<file path="src/rtl/wb_tpm_buf_bridge.sv">
// wb_tpm_buf_bridge: Wishbone responder giving the M4 word access to the shared
// TPM command/response buffer RAM (via a request/grant port) plus control,
// status and interrupt registers for the exec/abort/complete handshake.
// Optional feature macro: TWPM_WB_GNT_TIMEOUT_EN (bounded wait for ram_gnt).
module wb_tpm_buf_bridge #(
   parameter int unsigned RAM_AW      = 9,
   parameter int unsigned GNT_TIMEOUT = 64,
   parameter logic [31:0] ID_VALUE    = 32'h54504D32
) (
   input  logic              clk_i,
   input  logic              rst_i,
   input  logic [16:0]       WBs_ADR,
   input  logic              WBs_CYC,
   input  logic              WBs_STB,
   input  logic              WBs_WE,
   input  logic              WBs_RD,
   input  logic [3:0]        WBs_BYTE_STB,
   input  logic [31:0]       WBs_WR_DAT,
   output logic [31:0]       WBs_RD_DAT,
   output logic              WBs_ACK,
   output logic              ram_req,
   input  logic              ram_gnt,
   output logic [RAM_AW-1:0] ram_addr,
   output logic [31:0]       ram_wdata,
   output logic [3:0]        ram_be,
   output logic              ram_we,
   input  logic [31:0]       ram_rdata,
   input  logic              exec_i,
   input  logic              abort_i,
   output logic              complete_o,
   output logic              irq_o
);

   typedef enum logic [1:0] {S_IDLE, S_REQ, S_RDW, S_ACK} state_t;

   localparam logic [14:0] A_ID     = 15'h200;
   localparam logic [14:0] A_STATUS = 15'h201;
   localparam logic [14:0] A_CTRL   = 15'h202;
   localparam logic [14:0] A_INTEN  = 15'h203;

   state_t      state_q, state_d;
   logic [31:0] rd_dat_q, rd_dat_d;
   logic        exec_s1_q, exec_s2_q, exec_p_q;
   logic        abort_s1_q, abort_s2_q, abort_p_q;
   logic        exec_evt_q, exec_evt_d;
   logic        abort_evt_q, abort_evt_d;
   logic [1:0]  int_en_q, int_en_d;
   logic        complete_q, complete_d;
   logic        irq_q, irq_d;
   logic        gnt_err;

   logic        stb;
   logic        is_ram;
   logic        reg_wr;
   logic [31:0] reg_rdata;
   logic        st_wr, ctrl_wr, inten_wr;
   logic        exec_rise, abort_rise;

`ifdef TWPM_WB_GNT_TIMEOUT_EN
   localparam int unsigned CW = $clog2(GNT_TIMEOUT + 1);
   logic [CW-1:0] tmo_cnt_q, tmo_cnt_d;
   logic          tmo_hit;
   logic          gnt_err_q, gnt_err_d;
   assign gnt_err = gnt_err_q;
`else
   assign gnt_err = 1'b0;
`endif

   logic unused_ok;
   assign unused_ok = ^{WBs_RD, WBs_ADR[1:0], 32'(GNT_TIMEOUT)};

   assign stb        = WBs_CYC & WBs_STB;
   assign is_ram     = (WBs_ADR[16:11] == '0);
   assign ram_req    = (state_q == S_REQ) & stb;
   assign ram_we     = ram_req & WBs_WE;
   assign ram_addr   = WBs_ADR[RAM_AW+1:2];
   assign ram_wdata  = WBs_WR_DAT;
   assign ram_be     = WBs_BYTE_STB;
   assign WBs_ACK    = (state_q == S_ACK);
   assign WBs_RD_DAT = rd_dat_q;
   assign complete_o = complete_q;
   assign irq_o      = irq_q;

   assign exec_rise  = exec_s2_q & ~exec_p_q;
   assign abort_rise = abort_s2_q & ~abort_p_q;

   // Register read multiplexer; unmapped addresses read as zero.
   always_comb begin
      reg_rdata = '0;
      case (WBs_ADR[16:2])
         A_ID:     reg_rdata = ID_VALUE;
         A_STATUS: reg_rdata = {27'd0, gnt_err, abort_evt_q, exec_evt_q, abort_s2_q, exec_s2_q};
         A_CTRL:   reg_rdata = {31'd0, complete_q};
         A_INTEN:  reg_rdata = {28'd0, int_en_q, 2'b00};
         default:  reg_rdata = '0;
      endcase
   end

   // Bus FSM next state, read-data capture and register-write strobe.
   always_comb begin
      state_d  = state_q;
      rd_dat_d = rd_dat_q;
      reg_wr   = 1'b0;
`ifdef TWPM_WB_GNT_TIMEOUT_EN
      tmo_hit   = 1'b0;
      tmo_cnt_d = '0;
`endif
      case (state_q)
         S_IDLE: begin
            if (stb) begin
               if (is_ram) begin
                  state_d = S_REQ;
               end else begin
                  state_d = S_ACK;
                  if (WBs_WE) reg_wr = WBs_BYTE_STB[0];
                  else        rd_dat_d = reg_rdata;
               end
            end
         end
         S_REQ: begin
            if (!stb) begin
               state_d = S_IDLE;
            end else if (ram_gnt) begin
               state_d = WBs_WE ? S_ACK : S_RDW;
`ifdef TWPM_WB_GNT_TIMEOUT_EN
            end else if (tmo_cnt_q == CW'(GNT_TIMEOUT - 1)) begin
               // grant is checked first, so a grant on the timeout edge still completes
               state_d  = S_ACK;
               rd_dat_d = '1;
               tmo_hit  = 1'b1;
            end else begin
               tmo_cnt_d = tmo_cnt_q + 1'b1;
`endif
            end
         end
         S_RDW: begin
            rd_dat_d = ram_rdata;
            state_d  = S_ACK;
         end
         S_ACK: state_d = S_IDLE;
         default: state_d = S_IDLE;
      endcase
   end

   // Control/status register next state: sticky events, W1C, complete handshake, irq.
   always_comb begin
      st_wr    = reg_wr && (WBs_ADR[16:2] == A_STATUS);
      ctrl_wr  = reg_wr && (WBs_ADR[16:2] == A_CTRL);
      inten_wr = reg_wr && (WBs_ADR[16:2] == A_INTEN);

      exec_evt_d  = exec_rise  | (exec_evt_q  & ~(st_wr & WBs_WR_DAT[2]));
      abort_evt_d = abort_rise | (abort_evt_q & ~(st_wr & WBs_WR_DAT[3]));
      int_en_d    = inten_wr ? WBs_WR_DAT[3:2] : int_en_q;

      complete_d = complete_q;
      if (complete_q && !exec_s2_q) complete_d = 1'b0;
      else if (ctrl_wr)             complete_d = WBs_WR_DAT[0];

      irq_d = |({abort_evt_q, exec_evt_q} & int_en_q);
`ifdef TWPM_WB_GNT_TIMEOUT_EN
      gnt_err_d = tmo_hit | (gnt_err_q & ~(st_wr & WBs_WR_DAT[4]));
`endif
   end

   // State registers and input synchronizers with synchronous reset.
   always_ff @(posedge clk_i) begin
      if (rst_i) begin
         state_q     <= S_IDLE;
         rd_dat_q    <= '0;
         exec_s1_q   <= 1'b0;
         exec_s2_q   <= 1'b0;
         exec_p_q    <= 1'b0;
         abort_s1_q  <= 1'b0;
         abort_s2_q  <= 1'b0;
         abort_p_q   <= 1'b0;
         exec_evt_q  <= 1'b0;
         abort_evt_q <= 1'b0;
         int_en_q    <= '0;
         complete_q  <= 1'b0;
         irq_q       <= 1'b0;
`ifdef TWPM_WB_GNT_TIMEOUT_EN
         tmo_cnt_q   <= '0;
         gnt_err_q   <= 1'b0;
`endif
      end else begin
         state_q     <= state_d;
         rd_dat_q    <= rd_dat_d;
         exec_s1_q   <= exec_i;
         exec_s2_q   <= exec_s1_q;
         exec_p_q    <= exec_s2_q;
         abort_s1_q  <= abort_i;
         abort_s2_q  <= abort_s1_q;
         abort_p_q   <= abort_s2_q;
         exec_evt_q  <= exec_evt_d;
         abort_evt_q <= abort_evt_d;
         int_en_q    <= int_en_d;
         complete_q  <= complete_d;
         irq_q       <= irq_d;
`ifdef TWPM_WB_GNT_TIMEOUT_EN
         tmo_cnt_q   <= tmo_cnt_d;
         gnt_err_q   <= gnt_err_d;
`endif
      end
   end

endmodule

</file>
<file path="config.mk">
export PLATFORM = ihp-sg13g2
export DESIGN_NAME = wb_tpm_buf_bridge
export DESIGN_NICKNAME = d
export VERILOG_FILES = /design/src/rtl/wb_tpm_buf_bridge.sv
export SDC_FILE = /design/constraint.sdc
export NUM_CORES = 1
export LEC_CHECK = 0
export BUFFER_PORTS_ARGS = -buffer_cell sg13g2_buf_4
export CAP_MARGIN = 20
export CELL_PAD_IN_SITES_DETAIL_PLACEMENT = 0
export CELL_PAD_IN_SITES_GLOBAL_PLACEMENT = 1
export CORE_ASPECT_RATIO = 1.1
export CORE_UTILIZATION = 34
export DETAILED_ROUTE_END_ITERATION = 12
export PLACE_DENSITY = 0.95
export SYNTH_ARGS = -nofsm -noshare
export SYNTH_HDL_FRONTEND = slang
export SYNTH_SLANG_ARGS = --single-unit
</file>
<file path="constraint.sdc">
create_clock -name clk_i -period 1.9 [get_ports clk_i]
set_clock_uncertainty 0.05 [all_clocks]
set_input_delay 0.38 -clock clk_i [delete_from_list [all_inputs] [get_ports clk_i]]
set_output_delay 0.38 -clock clk_i [all_outputs]
set_load 0.02 [all_outputs]
</file>
Word level (Yosys, flattened, before mapping)
Cells that the tools add are included.
{ "op_classes": {"n_eq_ne": 11, "n_mux": 15, "bitwise_logic": 16, "reduce_logical": 12} }
{ "op_table": {"columns": ["operator", "n"], "rows": [
  ["$pmux W31 S4", 1],
  ["$mux W32", 3],
  ["$pmux W32 S2", 1],
  ["$eq A15 B10 Y1 const B", 4],
  ["$and A1 B1 Y1", 9],
  ["$mux W2", 4],
  ["$pmux W2 S4", 1],
  ["$logic_not A6 Y1", 1],
  ["$ne A2 B2 Y1 const B", 3],
  ["$mux W1", 5],
  ["$eq A2 B2 Y1 const B", 2],
  ["$logic_and A1 B1 Y1", 4],
  ["$not A1 Y1", 4],
  ["$reduce_and A4 Y1", 1],
  ["$reduce_or A2 Y1", 2],
  ["$ne A3 B3 Y1 const B", 1],
  ["$and A2 B2 Y2", 1],
  ["$eq A2 B1 Y1 const B", 1],
  ["$logic_not A2 Y1", 1],
  ["$or A1 B1 Y1", 2],
  ["$reduce_and A2 Y1", 1],
  ["$reduce_bool A2 Y1", 1],
  ["$logic_not A1 Y1", 1]
]} }
{ "totals": {"reg_bits": 46, "input_bits": 94, "out_inout_bits": 82, "word_cells": 67} }

Logic depth before layout (Yosys ltp)
Gate-level depths: netlist of the first run.
{ "depth": {"depth_word": 9, "depth_mapped": 7} }

Least setup slack after synthesis of the first run
No wires, ideal clock.
{ "synth_path": {"kind": "input port to output port", "from": "in WBs_STB", "to": "out ram_we", "t_arrival_ns": 1.002, "required_ns": 1.470, "path_slack_ns": 0.468, "stages": 3, "n_path_buf": 0, "path_cell_list": "nand2_1 > nor3_1 > and2_1"} }
{ "synth_via": {"elab_chain_len": 3} }
{ "synth_lines": {"columns": ["element", "line_no", "rtl"], "rows": [
  ["start, declared", "14", "input logic WBs_STB,"],
  ["$and A1 B1 Y1", "72", "assign stb = WBs_CYC & WBs_STB;"],
  ["$and A1 B1 Y1", "74", "assign ram_req = (state_q == S_REQ) & stb;"],
  ["named net ram_req", "21", "output logic ram_req,"],
  ["$and A1 B1 Y1", "75", "assign ram_we = ram_req & WBs_WE;"],
  ["end, declared", "26", "output logic ram_we,"]
]} }
The timed path passes the listed nets, and every way through them passes these cells.

Final worst setup path of the first run
{ "layout_path": {"from": "reg state_q[0]", "to": "out ram_we"} }
{ "layout_via": {"elab_chain_len": 3} }
{ "layout_lines": {"columns": ["element", "line_no", "rtl"], "rows": [
  ["start, declared", "41", "state_t state_q, state_d;"],
  ["start signal, assigned", "186", "state_q <= state_d;"],
  ["$eq A2 B1 Y1", "74", null],
  ["$and A1 B1 Y1", "74", null],
  ["$and A1 B1 Y1", "75", null]
]} }
Every way passes these cells.

==> results.py, run 1 <==
metrics = {
    "detailed_routing": {
        "antenna_left": 0,
        "drt_iter0_markers": 86,
        "wl_metal3_mm": 4.01,
        "wl_per_cell_um": 25.0,
        "wl_mm": 9.54,
        "wl_metal2_mm": 5.43,
        "drtPass1Iterations": 4,
        "num_vias": 1997,
        "wl_metal4_um": 89,
        "via_per_inst": 5.23,
        "drc_errors": 0,
    },
    "grt": {
        "grt_pass1_wl_mm": 14.2,
        "antenna_found_initial": 0,
        "grt_max_degree": 9,
        "grtUsageTotal": 0.0619,
        "grt_pass1_vias": 2059,
        "grt_remaining_overflow": 0,
    },
    "power_and_ir_drop": {
        "switching_share": 0.172,
        "leakage_nw": 417,
        "peakVddDrop_mv": 2.11,
        "pwr-share-clk": 0.190,
        "pwr-share-comb": 0.129,
        "switching_power_w": 0.000349,
        "intPower_w": 0.00168,
        "powerDensity_nw_per_um2": 346,
        "pwr-share-seq": 0.681,
    },
    "logic_synthesis": {
        "avgSynthCellArea_um2": 15.9,
        "synth_top_area_share": 0.541,
        "syn-instance-count": 262,
        "ys_seq_elements": 46,
        "yosysWarningCount": 1,
        "synth_area_um2": 4170,
        "yosys-top-cells-area": "dfrbpq_1 (54%), buf_1 (9.1%), nand2_1 (5.2%)",
        "synth-main-ff-cell": "dfrbpq_1",
        "yosysTopAreaCell": "dfrbpq_1",
        "ys_seq_area_frac": 0.541,
        "yosysUniqueCellTypes": 24,
    },
    "setup_path": {
        "crit_path_start_kind": "flip-flop",
        "cpPeakStageDelay_ns": 0.24,
        "endpoint_kind": "output pin",
        "critPathRequiredTime_ns": 1.47,
        "worstSetupPathType": "reg2out",
        "arrival_ns": 1.19,
        "slowest_stage": "nor3_1",
        "crit_path_max_fanout": 8,
        "cp_cell_sequence": "buf_1 > inv_1 > nor3_1 > and2_1 > buf_4",
    },
    "sta": {
        "setup_tns_ns": 0,
        "grt_setup_unrepaired": "false",
        "max_freq_mhz": 617,
        "min_period_ns": 1.62,
        "slew_headroom": 0.856,
        "post-route-period-util": 0.853,
        "maxSlewViolCount": 0,
        "setup_viol_count_final": 0,
        "hold_slack_ns": 0.212,
        "worst_pin_slew_ns": 0.361,
        "finalHoldViolCount": 0,
        "drv_fanout": 0,
    },
    "clock_network": {
        "root_buffer": "buf_4",
        "postCtsSetupBuffers": 0,
        "numCtsBuffers": 9,
        "clkLatencyLatePin_ns": 0.23,
        "cts-hold-fix-buffers": 0,
        "cts_htree_levels": 3,
        "clockBufferDepth": 2,
        "cts_tree": "done",
        "clk_pin_slew_ns": 0.05,
        "cts.sinks": 46,
        "cts_resized": 0,
    },
    "floorplanning": {
        "num_io_pins": 176,
        "initial_core_util": 0.350,
        "core_area_um2": 11900,
        "die_y_um": 151,
        "die_area_um2": 21200,
        "die_w_um": 141,
        "row_count": 30,
        "num_tap_cells": 0,
    },
    "placed_design": {
        "dpl.hpwl_mm": 8.04,
        "io_buffers": 108,
        "place.gp.congestion": 0.533,
    },
    "min_path": {
        "worstHoldPathType": "reg2reg",
    },
    "status": {
        "run_status": "completed",
    },
    "cells_and_area": {
        "drive_above_1_share": 0.317,
        "num-fill-cells": 715,
        "nets": 476,
        "antenna_cells": 0,
        "largest_reg_flops": 32,
        "area_growth_pct": 40.4,
    },
    "flow_run": {
        "max-cap-violations": 0,
    },
}
-- cells in the mapped netlist (3+ instances only) --
library cell,n
buf_1,52
dfrbpq_1,46
nand2_1,30
nor2_1,24
a22oi_1,20
nor2b_1,16
nand3_1,13
a21oi_1,9
inv_1,8
nor3_1,7
buf_4,5
o21ai_1,5
a221oi_1,4
mux2_1,4
nand2b_1,3
nor4_1,3
-- layer usage --
| metal | part of all wire | vias up | GRT usage |
|---|---|---|---|
| Metal1 | - | 1076 | - |
| Metal5 | 0 | - | 0 |
| Metal4 | 0.0093 | 0 | 0.000451 |
| Metal2 | 0.57 | 895 | 0.164 |
| Metal3 | 0.42 | 26 | 0.0925 |
-- power groups by stage --
stage          Clock, W  Sequential, W  Combinational, W
6_report       0.000385        0.00138          0.000261
5_1_grt        0.000441        0.00138          0.000284
3_5_place_dp          0        0.00140          0.000260
3_3_place_gp          0        0.00139          0.000258
4_1_cts        0.000402        0.00138          0.000262
2_1_floorplan         0        0.00141          0.000134
-- cell families after synthesis --
| family | count (synthesis) | share of synthesized area |
|---|---|---|
| compound gates | 38 | 0.0965 |
| buf+inv | 66 | 0.121 |
| flops | 46 | 0.541 |
| mux | 4 | 0.0174 |
| other cells | 1 | 0.00174 |
| simple gates | 107 | 0.223 |
-- path summary, 6_finish.rpt --
path | to | start | slack [ns] | cells past startpoint
max reg2reg | int_en_q[0] | state_q[0] | 0.52 | 5
min reg2reg | exec_s2_q | exec_s1_q | 0.21 | 1
max | ram_we | state_q[0] | 0.28 | 5
min | exec_s2_q | exec_s1_q | 0.21 | 1
-- layout make-up --
class	instances	area [um^2]	area share
clock buffers	9	131	0.0223
clock inverters	2	10.9	0.00186
inverters	8	43.5	0.00744
multi-input cells	149	1400	0.240
flip-flops and latches	46	2250	0.385
tie cells	46	334	0.0571
repair buffers	122	1670	0.286
-- cells in the final DEF, fill, tap and decap left out, drive strengths merged --
cell type,count
nor4,5
nor2,24
nand3b,1
or4,2
nor2b,16
tiehi,46
nand2b,3
nand2,30
dfrbpq,46
and2,2
nand4,2
o21ai,5
a221oi,4
a21oi,9
a22oi,20
inv,10
and3,2
nand3,13
nor3,7
buf,131
mux2,4
-- through the flow --
step	total power, W	cells	instance area [um^2]	utilization	worst slack (ns)
floorplan	0.00154	307	4490	-	0.468
global placement	0.00165	371	5710	0.479	0.239
detailed placement	0.00166	371	5710	0.479	0.216
CTS	0.00204	382	5850	0.491	0.261
global route	0.00210	382	5850	0.491	0.151
finish	0.00203	382	5850	0.491	0.279
-- critical path, delay by kind of cell, from the launching register on --
kind          cells  cell delay, ns
flops             1            0.19
buf+inv           3            0.38
simple gates      2            0.39
Note: power is estimated with default switching activity, not from simulation.
==> inputs of run 2 (changes only) <==
- CAP_MARGIN: 20 -> 0
- CORE_UTILIZATION: 34 -> 31
- CTS_CLUSTER_DIAMETER: not set -> 200
- PLACE_DENSITY: 0.95 -> 0.92
- clock period: 1.9 -> 1.5 ns (I/O delays scaled with it)
==> run 2 against run 1 <==
First-iteration DRC count up 8.1%. Utilization down 3.1 points. Wire length up 0.17%. Non-clock buffer count up 7. Highest routed layer unchanged. Worst setup slack worse by 0.11 ns. Die area up 7.3%.
==> results.py, run 2 (synthesized netlist as in run 1, its figures left out) <==
metrics = {
    "status": {
        "run_status": "completed",
    },
    "power_and_ir_drop": {
        "powerDensity_nw_per_um2": 434,
        "peakVddDrop_mv": 4.30,
        "power_w": 0.00257,
        "leakage_nw": 472,
    },
    "flow_run": {
        "max-cap-violations": 0,
    },
    "cells_and_area": {
        "drive_above_1_share": 0.321,
        "layout_common_cells": "buf_4 (118), dfrbpq_1 (46), tiehi (46), nand2_1 (30), nor2_1 (24)",
        "fin_util": 0.460,
        "area_growth_pct": 42.2,
        "antenna_cells": 0,
        "stdcell_area_um2": 5930,
        "nets": 483,
        "largest_reg_flops": 32,
        "final_common_cell": "buf_4",
    },
    "sta": {
        "maxSlewViolCount": 0,
        "grt_setup_unrepaired": "false",
        "post-route-period-util": 0.889,
        "finalHoldViolCount": 0,
        "min_period_ns": 1.33,
        "setup_tns_ns": 0,
        "worst_pin_slew_ns": 0.352,
        "setup_viol_count_final": 0,
        "slew_headroom": 0.859,
        "drv_fanout": 0,
        "max_freq_mhz": 750,
    },
    "grt": {
        "grt_remaining_overflow": 0,
        "grt_pass1_wl_mm": 14.4,
        "grtUsageTotal": 0.0579,
        "antenna_found_initial": 0,
        "grt_pass1_vias": 2049,
        "grt_max_degree": 9,
    },
    "floorplanning": {
        "die_y_um": 157,
        "row_count": 31,
        "core_area_um2": 12900,
        "die_area_um2": 22800,
        "die_w_um": 146,
        "num_io_pins": 176,
        "num_tap_cells": 0,
        "initial_core_util": 0.324,
    },
    "placed_design": {
        "io_buffers": 108,
        "dpl.hpwl_mm": 8.18,
        "placed_area_um2": 5790,
        "place.gp.congestion": 0.562,
    },
    "setup_path": {
        "slowest_stage": "dfrbpq_1",
        "crit_path_max_fanout": 5,
        "arrival_ns": 0.98,
        "worstSetupPathType": "reg2out",
        "critical_path.top_delay_family": "simple AND/OR/NAND/NOR gates",
        "critPathRequiredTime_ns": 1.15,
        "critPathLaunch": "state_q[0]",
        "r2r-end": "WBs_RD_DAT[24]",
        "endpoint_kind": "output pin",
        "critPathBufInv": 2,
        "cp_cell_sequence": "inv_1 > nor3_1 > and2_1 > buf_4",
        "crit_path_start_kind": "flip-flop",
        "worstSetupPathDepth": 4,
        "reg2reg_setup_slack_ns": 0.29,
        "r2r_start": "state_q[1]",
        "cpPeakStageDelay_ns": 0.23,
        "endpoint": "ram_we",
        "reg2reg_depth": 6,
    },
    "clock_network": {
        "postCtsSetupBuffers": 0,
        "clkLatencyLatePin_ns": 0.23,
        "root_buffer": "buf_4",
        "cts_htree_levels": 3,
        "clockBufferDepth": 2,
        "cts-hold-fix-buffers": 0,
        "numCtsBuffers": 9,
        "cts.sinks": 46,
        "cts_resized": 0,
        "clk_pin_slew_ns": 0.04,
        "cts_tree": "done",
    },
    "detailed_routing": {
        "drt_iter0_markers": 93,
        "drtPass1Iterations": 4,
        "wl_per_cell_um": 24.6,
        "drc_errors": 0,
        "wl_mm": 9.55,
        "num_vias": 1912,
        "via_per_inst": 4.92,
        "antenna_left": 0,
    },
    "min_path": {
        "worstHoldPathType": "in2reg",
    },
}
run 2: stage by stage:
stage / worst slack [ns] / cells / hold slack, ns
3_3_place_gp: 0.0403 / 378 / 0.198
3_5_place_dp: -0.00869 / 378 / 0.204
4_1_cts: 0.146 / 389 / 0.158
2_1_floorplan: 0.177 / 307 / 0.196
6_report: 0.167 / 389 / 0.168
5_1_grt: 0.0487 / 389 / 0.142
run 2: per-layer routing:
layer	global-route usage	wire, um	up-vias
Metal3	0.0854	3940	18
Metal4	0.00145	94	0
Metal1	-	-	1086
Metal5	0	0	-
Metal2	0.155	5520	808
run 2: area by class of cell:
class | count | area [um^2]
tie cells | 46 | 334
clock buffers | 9 | 131
fillers | 790 | 6950
repair buffers | 129 | 1750
clock inverters | 2 | 10.9
multi-input cells | 149 | 1400
inverters | 8 | 43.5
flip-flops and latches | 46 | 2250
run 2: report_power, final:
group / switching [W] / total (W) / internal [W]
clock: 0.000263 / 0.000487 / 0.000225
combinational: 0.000157 / 0.000338 / 0.000181
sequential: 0.0000217 / 0.00175 / 0.00173
run 2: worst min-delay path by stage:
stage / from / to / slack [ns] / depth (start not counted)
3_3_place_gp: abort_s1_q / abort_s2_q / 0.20 / 1
2_1_floorplan: abort_s1_q / abort_s2_q / 0.20 / 1
6_report: rst_i / state_q[1] / 0.17 / 2
3_5_place_dp: abort_s1_q / abort_s2_q / 0.20 / 1
4_1_cts: abort_i / abort_s1_q / 0.16 / 2
5_1_grt: abort_i / abort_s1_q / 0.14 / 2
==> inputs of run 3 (changes only) <==
- CORE_ASPECT_RATIO: 1.1 -> not set
==> run 3 against run 2 <==
Via count up 1.2%. Sequential cell count did not move. Critical path depth did not move. Fmax increased by 1.7%. Critical endpoint unchanged. Largest cell class unchanged. Global-route usage fell by 0.057 points. Die area about the same. Sequential share of layout area hardly changed. Worst hold slack better by 0.0018 ns. Critical path type unchanged.
==> results.py, run 3 (synthesized netlist as in run 1, its figures left out) <==
metrics = {
    "status": {
        "run_status": "completed",
    },
    "setup_path": {
        "crit_path_max_fanout": 5,
        "arrival_ns": 0.96,
        "crit_path_start_kind": "flip-flop",
        "reg2reg_depth": 6,
        "critPathLaunch": "state_q[0]",
        "endpoint_kind": "output pin",
        "endpoint": "ram_we",
        "r2r-end": "WBs_RD_DAT[31]",
        "worstSetupPathType": "reg2out",
        "reg2reg_setup_slack_ns": 0.25,
        "r2r_start": "state_q[0]",
        "critPathRequiredTime_ns": 1.15,
    },
    "grt": {
        "antenna_found_initial": 0,
        "grt_pass1_wl_mm": 14.1,
        "grt_remaining_overflow": 0,
        "grt_pass1_vias": 2121,
        "grt_max_degree": 9,
        "grtUsageTotal": 0.0574,
    },
    "clock_network": {
        "clkLatencyLatePin_ns": 0.23,
        "numCtsBuffers": 9,
        "postCtsSetupBuffers": 0,
        "root_buffer": "buf_4",
        "cts.sinks": 46,
        "clk_pin_slew_ns": 0.04,
        "cts_htree_levels": 3,
        "cts-hold-fix-buffers": 0,
        "cts_tree": "done",
        "clockBufferDepth": 2,
    },
    "flow_run": {
        "max-cap-violations": 0,
    },
    "sta": {
        "post-route-period-util": 0.874,
        "max_freq_mhz": 763,
        "finalHoldViolCount": 0,
        "drv_fanout": 0,
        "setup_viol_count_final": 0,
        "min_period_ns": 1.31,
        "grt_setup_unrepaired": "false",
        "setup_ws_ns": 0.190,
        "slew_headroom": 0.866,
        "worst_pin_slew_ns": 0.337,
        "maxSlewViolCount": 0,
    },
    "floorplanning": {
        "core_area_um2": 13100,
        "die_w_um": 151,
        "num_tap_cells": 0,
        "row_count": 30,
        "initial_core_util": 0.318,
        "die_y_um": 151,
        "die_area_um2": 22800,
        "num_io_pins": 176,
    },
    "detailed_routing": {
        "via_per_inst": 4.97,
        "drtPass1Iterations": 4,
        "wl_mm": 9.44,
        "drt_iter0_markers": 78,
        "drc_errors": 0,
        "antenna_left": 0,
        "num_vias": 1934,
        "wl_per_cell_um": 24.3,
    },
    "power_and_ir_drop": {
        "powerDensity_nw_per_um2": 435,
        "leakage_nw": 484,
        "peakVddDrop_mv": 5.24,
    },
    "cells_and_area": {
        "largest_reg_flops": 32,
        "antenna_cells": 0,
        "layout_common_cells": "buf_4 (119), dfrbpq_1 (46), tiehi (46), nand2_1 (30), nor2_1 (24)",
        "stdcell_area_um2": 5920,
        "drive_above_1_share": 0.319,
        "final_common_cell": "buf_4",
        "nets": 483,
        "area_growth_pct": 42.1,
        "num-fill-cells": 812,
    },
    "min_path": {
        "worstHoldPathType": "in2reg",
    },
    "placed_design": {
        "dpl.hpwl_mm": 8.00,
        "pre_cts_ws_ns": -0.00938,
        "placed_area_um2": 5770,
        "place.gp.congestion": 0.535,
        "io_buffers": 108,
    },
}
## run 3: worst min path at each step
stage                     from  cells past startpoint          to  slack (ns)
finish                  exec_i                      2   exec_s1_q        0.17
global route            exec_i                      2   exec_s1_q        0.14
CTS                     exec_i                      2   exec_s1_q        0.15
detailed placement  abort_s1_q                      1  abort_s2_q        0.20
global placement    abort_s1_q                      1  abort_s2_q        0.20
floorplan           abort_s1_q                      1  abort_s2_q        0.20
## run 3: stage by stage
step	hold WS, ns	total power, W	utilization	std cells	setup TNS [ns]
2_1_floorplan	0.196	0.00195	-	307	0
5_1_grt	0.136	0.00267	0.451	389	0
6_report	0.169	0.00258	0.451	389	0
3_3_place_gp	0.198	0.00210	0.440	378	-0.00939
3_5_place_dp	0.200	0.00211	0.440	378	-0.0174
4_1_cts	0.153	0.00260	0.451	389	0
## run 3: worst max-delay path: stages (launching register included)
cell and delay, ns:
dfrbpq_1 0.23, inv_1 0.12, nor3_2 0.16, and2_1 0.12
buf_4 0.10
## run 3: repair_timing
item,CTS,global route
hold endpoints to repair,0,0
endpoints found under the setup margin,0,1
gates resized for setup,0,1
## run 3: layout make-up
cell class | instances | area, um^2 | area share
Timing Repair Buffer | 129 | 1740 | 0.294
Multi-Input combinational cell | 149 | 1410 | 0.238
Clock inverter | 2 | 10.9 | 0.00184
Clock buffer | 9 | 131 | 0.0221
Inverter | 8 | 43.5 | 0.00735
Sequential cell | 46 | 2250 | 0.381
Tie cell | 46 | 334 | 0.0564
## run 3: routing by layer
layer / routed length, um / GRT usage
Metal5: 0 / 0
Metal4: 64 / 0.000812
Metal3: 4230 / 0.0932
Metal2: 5150 / 0.141
## run 3: power breakdown
part / switching [W] / internal, W
Clock: 0.000270 / 0.000225
Combinational: 0.000156 / 0.000177
Sequential: 0.0000223 / 0.00173
